<file path="src/rtl/cpu_mem_arbiter.sv">
// Arbitrates the CPU instruction and data memory ports onto one shared
// physical-memory port, with a bounded-starvation guarantee for instruction fetch.
module cpu_mem_arbiter #(
    parameter int unsigned STARVE_LIMIT = 4,
    parameter int unsigned CNT_W        = 3
) (
    input  logic        clk,
    input  logic        rst,

    input  logic        inst_mem_read,
    input  logic [31:0] inst_mem_address,
    output logic [31:0] inst_mem_rdata,
    output logic        inst_mem_resp,

    input  logic        data_mem_read,
    input  logic        data_mem_write,
    input  logic [31:0] data_mem_address,
    input  logic [31:0] data_mem_wdata,
    input  logic [3:0]  data_mem_byte_enable,
    output logic [31:0] data_mem_rdata,
    output logic        data_mem_resp,

    output logic        pmem_read,
    output logic        pmem_write,
    output logic [31:0] pmem_address,
    output logic [31:0] pmem_wdata,
    output logic [3:0]  pmem_byte_enable,
    input  logic [31:0] pmem_rdata,
    input  logic        pmem_resp
);

    localparam int unsigned AW = 32;
    localparam int unsigned DW = 32;
    localparam int unsigned BW = 4;
    localparam logic [CNT_W-1:0] LIMIT = CNT_W'(STARVE_LIMIT);

    typedef enum logic [1:0] {
        IDLE    = 2'd0,
        SERVE_I = 2'd1,
        SERVE_D = 2'd2,
        DONE    = 2'd3
    } state_t;

    state_t           state;
    logic [CNT_W-1:0] starve_cnt;

    logic data_req;
    logic grant_d;
    logic grant_i;
    logic unused_addr_bits;

    // Data wins unless an instruction fetch has already waited STARVE_LIMIT grants.
    assign data_req = data_mem_read | data_mem_write;
    assign grant_d  = data_req && (!inst_mem_read || (starve_cnt < LIMIT));
    assign grant_i  = !grant_d && inst_mem_read;

    // Byte offsets are dropped: the shared port is word addressed.
    assign unused_addr_bits = ^{inst_mem_address[1:0], data_mem_address[1:0]};

    always_ff @(posedge clk) begin
        if (rst) begin
            state            <= IDLE;
            starve_cnt       <= '0;
            inst_mem_rdata   <= '0;
            inst_mem_resp    <= 1'b0;
            data_mem_rdata   <= '0;
            data_mem_resp    <= 1'b0;
            pmem_read        <= 1'b0;
            pmem_write       <= 1'b0;
            pmem_address     <= '0;
            pmem_wdata       <= '0;
            pmem_byte_enable <= '0;
        end else begin
            inst_mem_resp <= 1'b0;
            data_mem_resp <= 1'b0;

            case (state)
                IDLE: begin
                    if (grant_d) begin
                        state            <= SERVE_D;
                        pmem_address     <= {data_mem_address[AW-1:2], 2'b00};
                        pmem_wdata       <= data_mem_wdata;
                        // A simultaneous read and write is serviced as a write.
                        pmem_write       <= data_mem_write;
                        pmem_read        <= !data_mem_write;
                        pmem_byte_enable <= data_mem_write ? data_mem_byte_enable
                                                           : {BW{1'b1}};
                        if (!inst_mem_read) begin
                            starve_cnt <= '0;
                        end else if (starve_cnt < LIMIT) begin
                            starve_cnt <= starve_cnt + CNT_W'(1);
                        end
                    end else if (grant_i) begin
                        state            <= SERVE_I;
                        pmem_address     <= {inst_mem_address[AW-1:2], 2'b00};
                        pmem_wdata       <= '0;
                        pmem_write       <= 1'b0;
                        pmem_read        <= 1'b1;
                        pmem_byte_enable <= {BW{1'b1}};
                        starve_cnt       <= '0;
                    end
                end

                SERVE_I: begin
                    if (pmem_resp) begin
                        state          <= DONE;
                        pmem_read      <= 1'b0;
                        pmem_write     <= 1'b0;
                        inst_mem_rdata <= pmem_rdata;
                        inst_mem_resp  <= 1'b1;
                    end
                end

                SERVE_D: begin
                    if (pmem_resp) begin
                        state          <= DONE;
                        pmem_read      <= 1'b0;
                        pmem_write     <= 1'b0;
                        data_mem_rdata <= pmem_write ? DW'(0) : pmem_rdata;
                        data_mem_resp  <= 1'b1;
                    end
                end

                // One dead cycle so a request still held during its resp is not re-served.
                DONE: begin
                    state <= IDLE;
                end

                default: begin
                    state <= IDLE;
                end
            endcase
        end
    end

endmodule

</file>
<file path="config.mk">
export PLATFORM = asap7
export DESIGN_NAME = cpu_mem_arbiter
export DESIGN_NICKNAME = d
export VERILOG_FILES = /design/src/rtl/cpu_mem_arbiter.sv
export SDC_FILE = /design/constraint.sdc
export NUM_CORES = 1
export LEC_CHECK = 0
export BUFFER_PORTS_ARGS = -buffer_cell BUFx2_ASAP7_75t_R
export CAP_MARGIN = 10
export CORE_MARGIN = 2
export CORE_UTILIZATION = 55
export CORNER = WC
export DETAILED_ROUTE_END_ITERATION = 10
export GPL_ROUTABILITY_DRIVEN = 0
export PLACE_DENSITY = 0.93
export SYNTH_ARGS = -nofsm -noshare
export SYNTH_HDL_FRONTEND = slang
export SYNTH_SLANG_ARGS = --single-unit
</file>
<file path="constraint.sdc">
# times in ps, capacitances in fF
create_clock -name clk -period 950 [get_ports clk]
set_input_delay 142.5 -clock clk [delete_from_list [all_inputs] [get_ports clk]]
set_output_delay 142.5 -clock clk [all_outputs]
set_load 5 [all_outputs]
</file>
==> impl_metrics.toml, run 1 <==
[outcome]
status = "finished clean"

[clock_network]
cts_resized = 0
post-cts-setup-buffer-count = 0
cts_sinks = 139
htree_levels = 4
cts_hold_buf = 0
numCtsBuffers = 17
cts_buffer_depth = 2
clk_pin_slew_ps = 23
clock_latency_ps = 120
cts_tree = "done"
cts-root-buf = "BUFx4"

[floorplan]
core_region_area_sq_um = 164
die_area_sq_um = 289
fp.dieH_um = 17.0
num_io_pins = 274
initial_core_util_pct = 56.8
die_w_um = 17.0
row_count = 47

[setup_path]
path_class = "flop to flop"
end_kind = "flop"
crit_fanout = 41
start_kind = "flop"
required_ps = 1049
critPathArrivalTime_ps = 622

[timing]
fmax_mhz = 1910
finalCritPeriodShare_pct = 55.1
min_period_ps = 523
setup-violations-final = 0
hold_viol = 0
rsz0062_at_grt = "no"
slew_headroom_pct = 20.1
maxSlewViolCount = 0
worstMarginPinSlew_ps = 256
hold_slack_ps = 53.3
setup_tns_ps = 0
skew_ps = 7.32

[finish]
final_common_cell = "BUFx2"
area_delta_synth_final_pct = 19.7
most-common-layout-cells = "275 x BUFx2, 139 x INVx1, 139 x DFFHQNx1, 97 x OA21x2, 65 x AND2x2"
final_layout_size_suffix_gt1_share_pct = 57.5
fin_nets = 1069
insertedDiodeCount = 0

[synthesis]
syn-mean-instance-area_sq_um = 0.122
netlist_instances = 760
syn-cell-area_sq_um = 93.0
yosysWarnings = 1
synth-seq-cells = 139
synth-async-reset-ratio_pct = 0
ys_seq_area_share_pct = 43.6
yosysUniqueCellTypes = 24
synthFlopType = "DFFHQNx1"

[run]
cap_violations = 0

[detailed_routing]
drtAntennaViolNets = 0
drc = 0
wire_per_inst_um = 2.19
vias_per_cell = 6.66
drtIter0Drc = 177
wl_um = 2270
dr.pass1.iters = 5
vias = 6909

[global_route]
overflow = 0
grt_max_degree = 106
grt_pass1_wl_um = 3360
first_global_vias = 6408
grt_use_total_pct = 9.23

[min_path]
min_path_type = "primary input to flop"

[pwr]
sw_frac_of_total_pct = 25.2
power_frac_comb_pct = 21.0
seqPwrFrac_pct = 37.7
power_density_nw_per_um2 = 3720
leakage_uw = 1.53
vdd_drop_max_mv = 1.56
p_clk_share_pct = 41.3
p_int_uw = 308
power.switching_uw = 104

[placed_design]
io_buffers = 267
dp_hpwl_um = 1690
[worst max-delay path, stage by stage, from the launching register on]
cell and delay, ps:
DFFHQNx1 100, AND2x2 54, OA21x2 126, BUFx2 124, OA21x2 59, OA21x2 33
[cell families after synthesis]
family	after synthesis	synth area share, %
DFF	139	43.6
other	1	0.0470
buffers and inverters	265	19.0
and+or+nand+nor	148	14.0
AOI/OAI and AO/OA	207	23.4
[power by group through the flow]
stage / logic, uW / clock network (uW) / registers (uW)
3_5_place_dp: 86.9 / 0 / 161
2_1_floorplan: 70.9 / 0 / 160
3_3_place_gp: 86.3 / 0 / 160
4_1_cts: 87.2 / 172 / 156
5_1_grt: 90.6 / 177 / 157
6_report: 86.9 / 171 / 156
[per-layer routing]
metal  vias to the layer above  wire [um]  global-route usage [%]
M1                        2726          -                       -
M2                        3466        733                    17.1
M3                         538        916                    16.0
M4                         179        347                    6.60
M5                           0        273                    6.45
M6                           0          0                       0
M7                           -          0                       0
[through the flow]
stage / power, uW / setup WS [ps] / util, % / area [sq um] / std cells
4_1_cts: 415 / 432 / 68.0 / 111 / 1038
3_5_place_dp: 247 / 372 / 63.8 / 104 / 1006
5_1_grt: 424 / 410 / 68.0 / 111 / 1038
2_1_floorplan: 231 / 552 / - / 93.1 / 761
6_report: 414 / 427 / 68.0 / 111 / 1038
3_3_place_gp: 247 / 371 / 63.8 / 104 / 1006
[registers in the layout (all words and copies together) (netlist names)]
name,flops
state,2
pmem_address,30
pmem_byte_enable,4
pmem_wdata,32
data_mem_rdata,32
inst_mem_resp,1
pmem_write,1
pmem_read,1
starve_cnt,3
inst_mem_rdata,32
data_mem_resp,1
[final timing paths]
check / end / cells past startpoint / start / slack (ps)
worst min-delay path: data_mem_rdata[26] / 2 / pmem_rdata[26] / 53
worst max register to register: pmem_address[21] / 5 / state[0] / 427
worst max-delay path: pmem_address[21] / 5 / state[0] / 427
worst min register to register: data_mem_rdata[1] / 2 / data_mem_rdata[1] / 100
[cells in the mapped netlist, drive strengths merged (2+ instances only)]
cell / count / share of area (%)
INV: 141 / 6.6
DFFHQN: 139 / 44
BUF: 124 / 12
OA21: 97 / 11
AND2: 65 / 6.1
AND3: 38 / 3.6
OA211: 37 / 4.6
AO21: 34 / 3.2
AO32: 33 / 4.1
OR2: 33 / 3.1
NAND2: 6 / 0.56
OAI21: 3 / 0.38
AOI21: 2 / 0.25
OR3: 2 / 0.20
OR5: 2 / 0.25
[layout make-up]
class | count | area (sq um)
clock buffers | 30 | 6.71
multi-input cells | 355 | 34.8
clock inverters | 2 | 0.175
flip-flops and latches | 139 | 40.5
fillers | 843 | 52.4
inverters | 141 | 6.23
well taps | 94 | 2.74
tie cells | 2 | 0.0875
repair buffers | 275 | 20.1
Power figures use the tool's default switching activity.
==> run 2: changes to the inputs <==
CORE_UTILIZATION = 46   (was 55)
PLACE_DENSITY = 0.83   (was 0.93)
clock period = 480 ps   (was 950 ps; I/O delays follow)
==> run 2 against run 1 <==
Sequential share of layout area shrank 1.6 points. Worst setup slack lost 360 ps. Largest cell class unchanged. Critical path depth is the same. Via count grew 4.1%. Sequential power grew 98%. Final cell count grew 7.7%. Register-to-register slack lost 360 ps. Non-clock buffer count grew 71.
==> impl_metrics.toml, run 2 (synthesis gave the netlist of run 1 again) <==
[clock_network]
cts_sinks = 139
clk_pin_slew_ps = 23
cts_buffer_depth = 2
clock_latency_ps = 124
htree_levels = 4
cts_tree = "done"
cts-root-buf = "BUFx4"
numCtsBuffers = 17
cts_resized = 0

[pwr]
power_density_nw_per_um2 = 6840
p_total_uw = 798
vdd_drop_max_mv = 2.98
leakage_uw = 1.60

[timing]
maxSlewViolCount = 0
worstMarginPinSlew_ps = 194
setup-violations-final = 0
min_period_ps = 409
hold_slack_ps = 6.24
hold_viol = 0
skew_ps = 10.8
finalCritPeriodShare_pct = 85.2
rsz0062_at_grt = "no"
setup_tns_ps = 0
slew_headroom_pct = 39.3
fmax_mhz = 2450

[detailed_routing]
wl_m4_um = 317
drc = 0
wl_m2_um = 799
drtAntennaViolNets = 0
dr.pass1.iters = 4
wire_per_inst_um = 2.13
dr_wl_m3_um = 1010
vias_per_cell = 6.43
drtIter0Drc = 123
vias = 7193
wl_um = 2380

[finish]
most-common-layout-cells = "334 x BUFx2, 139 x INVx1, 139 x DFFHQNx1, 97 x OA21x2, 65 x AND2x2"
fin_nets = 1140
area_delta_synth_final_pct = 25.3
stdcell_count = 1118
insertedDiodeCount = 0
reg_top3 = "data_mem_rdata: 32 flops, inst_mem_rdata: 32 flops, pmem_wdata: 32 flops"
final_common_cell = "BUFx2"
fin_util_pct = 58.7
final_layout_size_suffix_gt1_share_pct = 60.5

[global_route]
first_global_vias = 6651
grt_use_total_pct = 8.30
grt_max_degree = 57
overflow = 0
grt_pass1_wl_um = 3480

[placed_design]
io_buffers = 267
dp_hpwl_um = 1760
dpl.cell_count = 1022

[setup_path]
path_cells = "AND2x2, OA21x2, BUFx6f, OA21x2, OA21x2"
path_class = "flop to flop"
crit_fanout = 21
r2r_setup_slack_ps = 71
start_kind = "flop"
cpPeakStageDelay_ps = 100
critPathArrivalTime_ps = 508
cpMostUsedCell = "OA21x2"
required_ps = 579
cp_slowest_cell = "DFFHQNx1"
end_kind = "flop"

[floorplan]
fp.dieH_um = 18.2
num_io_pins = 274
row_count = 52
die_w_um = 18.2
core_region_area_sq_um = 199
die_area_sq_um = 332
initial_core_util_pct = 46.8

[min_path]
min_path_type = "primary input to flop"

[outcome]
status = "finished clean"

[run]
cap_violations = 0
run 2: changes by cell type in the layout (fill, tap and decap cells not counted), sizes merged:
cell,previous run,this run
INV,143,145
BUF,305,373
run 2: worst max-delay path, delay by kind of cell (launching register included):
| kind | cells | cell delay, ps |
|---|---|---|
| DFF | 1 | 100 |
| AOI/OAI and AO/OA | 3 | 158 |
| and+or+nand+nor | 1 | 54 |
| buffers and inverters | 1 | 61 |
run 2: cell type report:
| type | count | area (sq um) |
|---|---|---|
| clock buffers | 27 | 5.80 |
| clock inverters | 4 | 0.365 |
| fillers | 984 | 82.0 |
| inverters | 141 | 6.23 |
| multi-input cells | 355 | 34.8 |
| flip-flops and latches | 139 | 40.5 |
| well taps | 104 | 3.03 |
| tie cells | 2 | 0.0875 |
| repair buffers | 346 | 25.8 |
run 2: per-stage QoR:
step                instance area, sq um  worst slack (ps)
detailed placement                   106              78.2
floorplan                           93.1               129
global route                         117              61.0
finish                               117              71.1
CTS                                  115              77.6
global placement                     106              79.6
run 2: path summary, 6_finish.rpt:
kind,cells after the start,start,endpoint
max,5,state[0],pmem_address[7]
min,3,data_mem_wdata[30],pmem_wdata[30]
max reg2reg,5,state[0],pmem_address[7]
min reg2reg,2,data_mem_rdata[4],data_mem_rdata[4]
run 2: power by group:
group          switching [uW]  internal (uW)
Combinational            96.2           82.4
Clock                     107            202
Sequential               6.58            302
run 2: layer usage:
metal	vias to the layer above	share of wire (%)	GRT usage, %
M5	2	10	5.61
M4	173	13	4.62
M3	527	42	14.8
M6	2	0	0
M7	-	0	0
M1	2867	-	-
M2	3622	34	16.2
run 2: repair_timing:
| item | in CTS | in global routing |
|---|---|---|
| hold endpoints to repair | 39 | 28 |
| setup buffers | 0 | 0 |
| hold buffers | 37 | 28 |
==> run 3: changes to the inputs <==
ABC_AREA = 1   (was unset)
==> run 3 against run 2 <==
Worst setup slack improved by 5.3 ps. Synthesized cell count rose by 2.1%. Via count is 9.0% higher. Critical path depth unchanged. Final cell count rose by 12%. First-iteration DRC count increased by 8.9%. Area after synthesis grew 4.7%. Sequential cell count is the same. Sequential power up 41%. Worst hold slack better by 2.0 ps. Combinational power rose to 3.6 times the previous value. Critical path type unchanged. Critical endpoint is now data_mem_rdata[4]. Largest power group is now combinational logic.
==> impl_metrics.toml, run 3 <==
[outcome]
status = "finished clean"

[floorplan]
row_count = 53
die_w_um = 18.6
initial_core_util_pct = 47.1
fp.dieH_um = 18.6
core_region_area_sq_um = 207
num_io_pins = 274
die_area_sq_um = 344

[pwr]
leakage_uw = 1.65
vdd_drop_max_mv = 3.12
power_density_nw_per_um2 = 10500

[finish]
fin_nets = 1266
most-common-layout-cells = "378 x BUFx2, 142 x INVx1, 138 x DFFHQNx1, 99 x AOI21x1, 96 x OAI21x1"
fillerInstances = 1034
stdcell_count = 1247
final_common_cell = "BUFx2"
reg_top3 = "data_mem_rdata: 32 flops, inst_mem_rdata: 32 flops, pmem_wdata: 32 flops"
fin_util_pct = 63.3
insertedDiodeCount = 0
final_layout_size_suffix_gt1_share_pct = 43.9
area_delta_synth_final_pct = 34.6

[run]
cap_violations = 0

[synthesis]
synthDominantCellAreaShare_pct = 41.6
synth-async-reset-ratio_pct = 0
synthFlopType = "DFFHQNx1"
syn-mean-instance-area_sq_um = 0.126
synth.top_cells.by_area = "DFFHQNx1 42%, AOI21x1 12%, OAI21x1 11%, INVx1 6.4%, NAND2x1 6.2%"
netlist_instances = 776
yosysUniqueCellTypes = 27
synth-seq-cells = 139
yosysTopAreaCell = "DFFHQNx1"
yosysWarnings = 1
ys_seq_area_share_pct = 41.6
syn-cell-area_sq_um = 97.4
synth_most_common_cell = "INVx1"
synthTopCellsByCount = "142 x INVx1, 139 x DFFHQNx1, 99 x AOI21x1"

[timing]
fmax_mhz = 2480
setup_tns_ps = 0
slew_headroom_pct = 35.5
finalCritPeriodShare_pct = 84.1
setup-violations-final = 0
rsz0062_at_grt = "no"
min_period_ps = 404
worstMarginPinSlew_ps = 206
maxSlewViolCount = 0
hold_slack_ps = 8.24
finalWorstSetupSlack_ps = 76.5
hold_viol = 0
skew_ps = 8.20

[setup_path]
required_ps = 590
critPathBufInv = 2
path_class = "flop to flop"
end_kind = "flop"
cpPeakStageDelay_ps = 107
crit_cells = 5
start_kind = "flop"
reg2regPathDepth = 5
cp_slowest_cell = "DFFHQNx1"
critPathArrivalTime_ps = 513
crit_fanout = 32
critPathTopFamily = "buffers and inverters"
path_cells = "INVx2, AND3x1, BUFx2, OR3x1, OAI21x1"

[detailed_routing]
drc = 0
vias = 7840
vias_per_cell = 6.29
wire_per_inst_um = 2.05
drtAntennaViolNets = 0
wl_um = 2560
drtIter0Drc = 134
dr.pass1.iters = 3

[placed_design]
io_buffers = 267
dp_hpwl_um = 1890
post-place-ws_ps = 87.7
dpl.cell_count = 1112

[clock_network]
htree_levels = 4
cts_tree = "done"
cts_sinks = 139
clk_pin_slew_ps = 26
cts_buffer_depth = 2
post-cts-setup-buffer-count = 0
cts-root-buf = "BUFx4"
cts_resized = 0
numCtsBuffers = 17
clock_latency_ps = 122

[global_route]
overflow = 0
first_global_vias = 7516
grt_max_degree = 52
grt_use_total_pct = 8.76
grt_pass1_wl_um = 3890

[min_path]
hold_path_depth = 3
min_path_type = "primary input to flop"
[run 3: cell count changes in the layout (fill, tap and decap cells not counted), moves of 33 or more]
cell,before,now
AOI21x1,2,99
OAI21x1,3,96
NAND2x1,6,69
OA21x2,97,34
BUFx2,334,378
AND3x1,38,1
OA211x2,37,0
AND2x2,65,32
AO32x1,33,0
[run 3: worst min-delay path, cell delays in order]
cell	delay, ps
BUFx2	23
AO21x1	29
AND2x2	29
[run 3: repair_timing]
item | 4_1_cts | 5_1_grt
endpoints found under the hold margin | 98 | 7
hold buffers | 96 | 7
setup endpoints to repair | 0 | 0
[run 3: kinds of logic after synthesis]
kind of cell / share of synthesized area, %
DFF: 41.6
buffers and inverters: 12.3
and+or+nand+nor: 15.1
AOI/OAI and AO/OA: 30.6
other: 0.0449
xor gates and xnor gates: 0.329
[run 3: final cells by class]
| class | instances | area, sq um | area share [%] |
|---|---|---|---|
| timing repair buffer | 391 | 29.2 | 22.3 |
| clock buffer | 20 | 4.45 | 3.39 |
| tap | 106 | 3.09 | 2.36 |
| inverter | 145 | 6.43 | 4.90 |
| tie | 2 | 0.0875 | 0.0667 |
| sequential | 139 | 40.5 | 30.9 |
| multi-input combinational | 432 | 44.9 | 34.3 |
| clock inverter | 12 | 2.43 | 1.86 |
[run 3: where the power goes]
part           leakage (uW)  total [uW]  switching (uW)  internal [uW]
clock network         0.118         298             128            169
registers             0.378         437            30.9            406
logic                  1.15         639             392            246
[run 3: final timing paths]
kind,end,start,slack (ps)
min,pmem_wdata[10],data_mem_wdata[10],8
min reg2reg,inst_mem_rdata[8],inst_mem_rdata[8],78
max,data_mem_rdata[4],state[1],76
max reg2reg,data_mem_rdata[4],state[1],76
[run 3: metal layers]
| metal | wire length, um | vias to the layer above | GRT usage, % |
|---|---|---|---|
| M5 | 157 | 4 | 3.44 |
| M6 | 0 | 0 | 0 |
| M4 | 435 | 148 | 7.01 |
| M7 | 0 | - | 0 |
| M2 | 901 | 3966 | 17.5 |
| M3 | 1070 | 575 | 15.5 |
| M1 | - | 3147 | - |
[run 3: stage by stage]
| step | power [uW] | area [sq um] |
|---|---|---|
| after floorplan | 944 | 97.5 |
| after global placement | 1050 | 117 |
| after detailed placement | 1060 | 117 |
| after CTS | 1380 | 131 |
| after global routing | 1420 | 131 |
| final | 1370 | 131 |
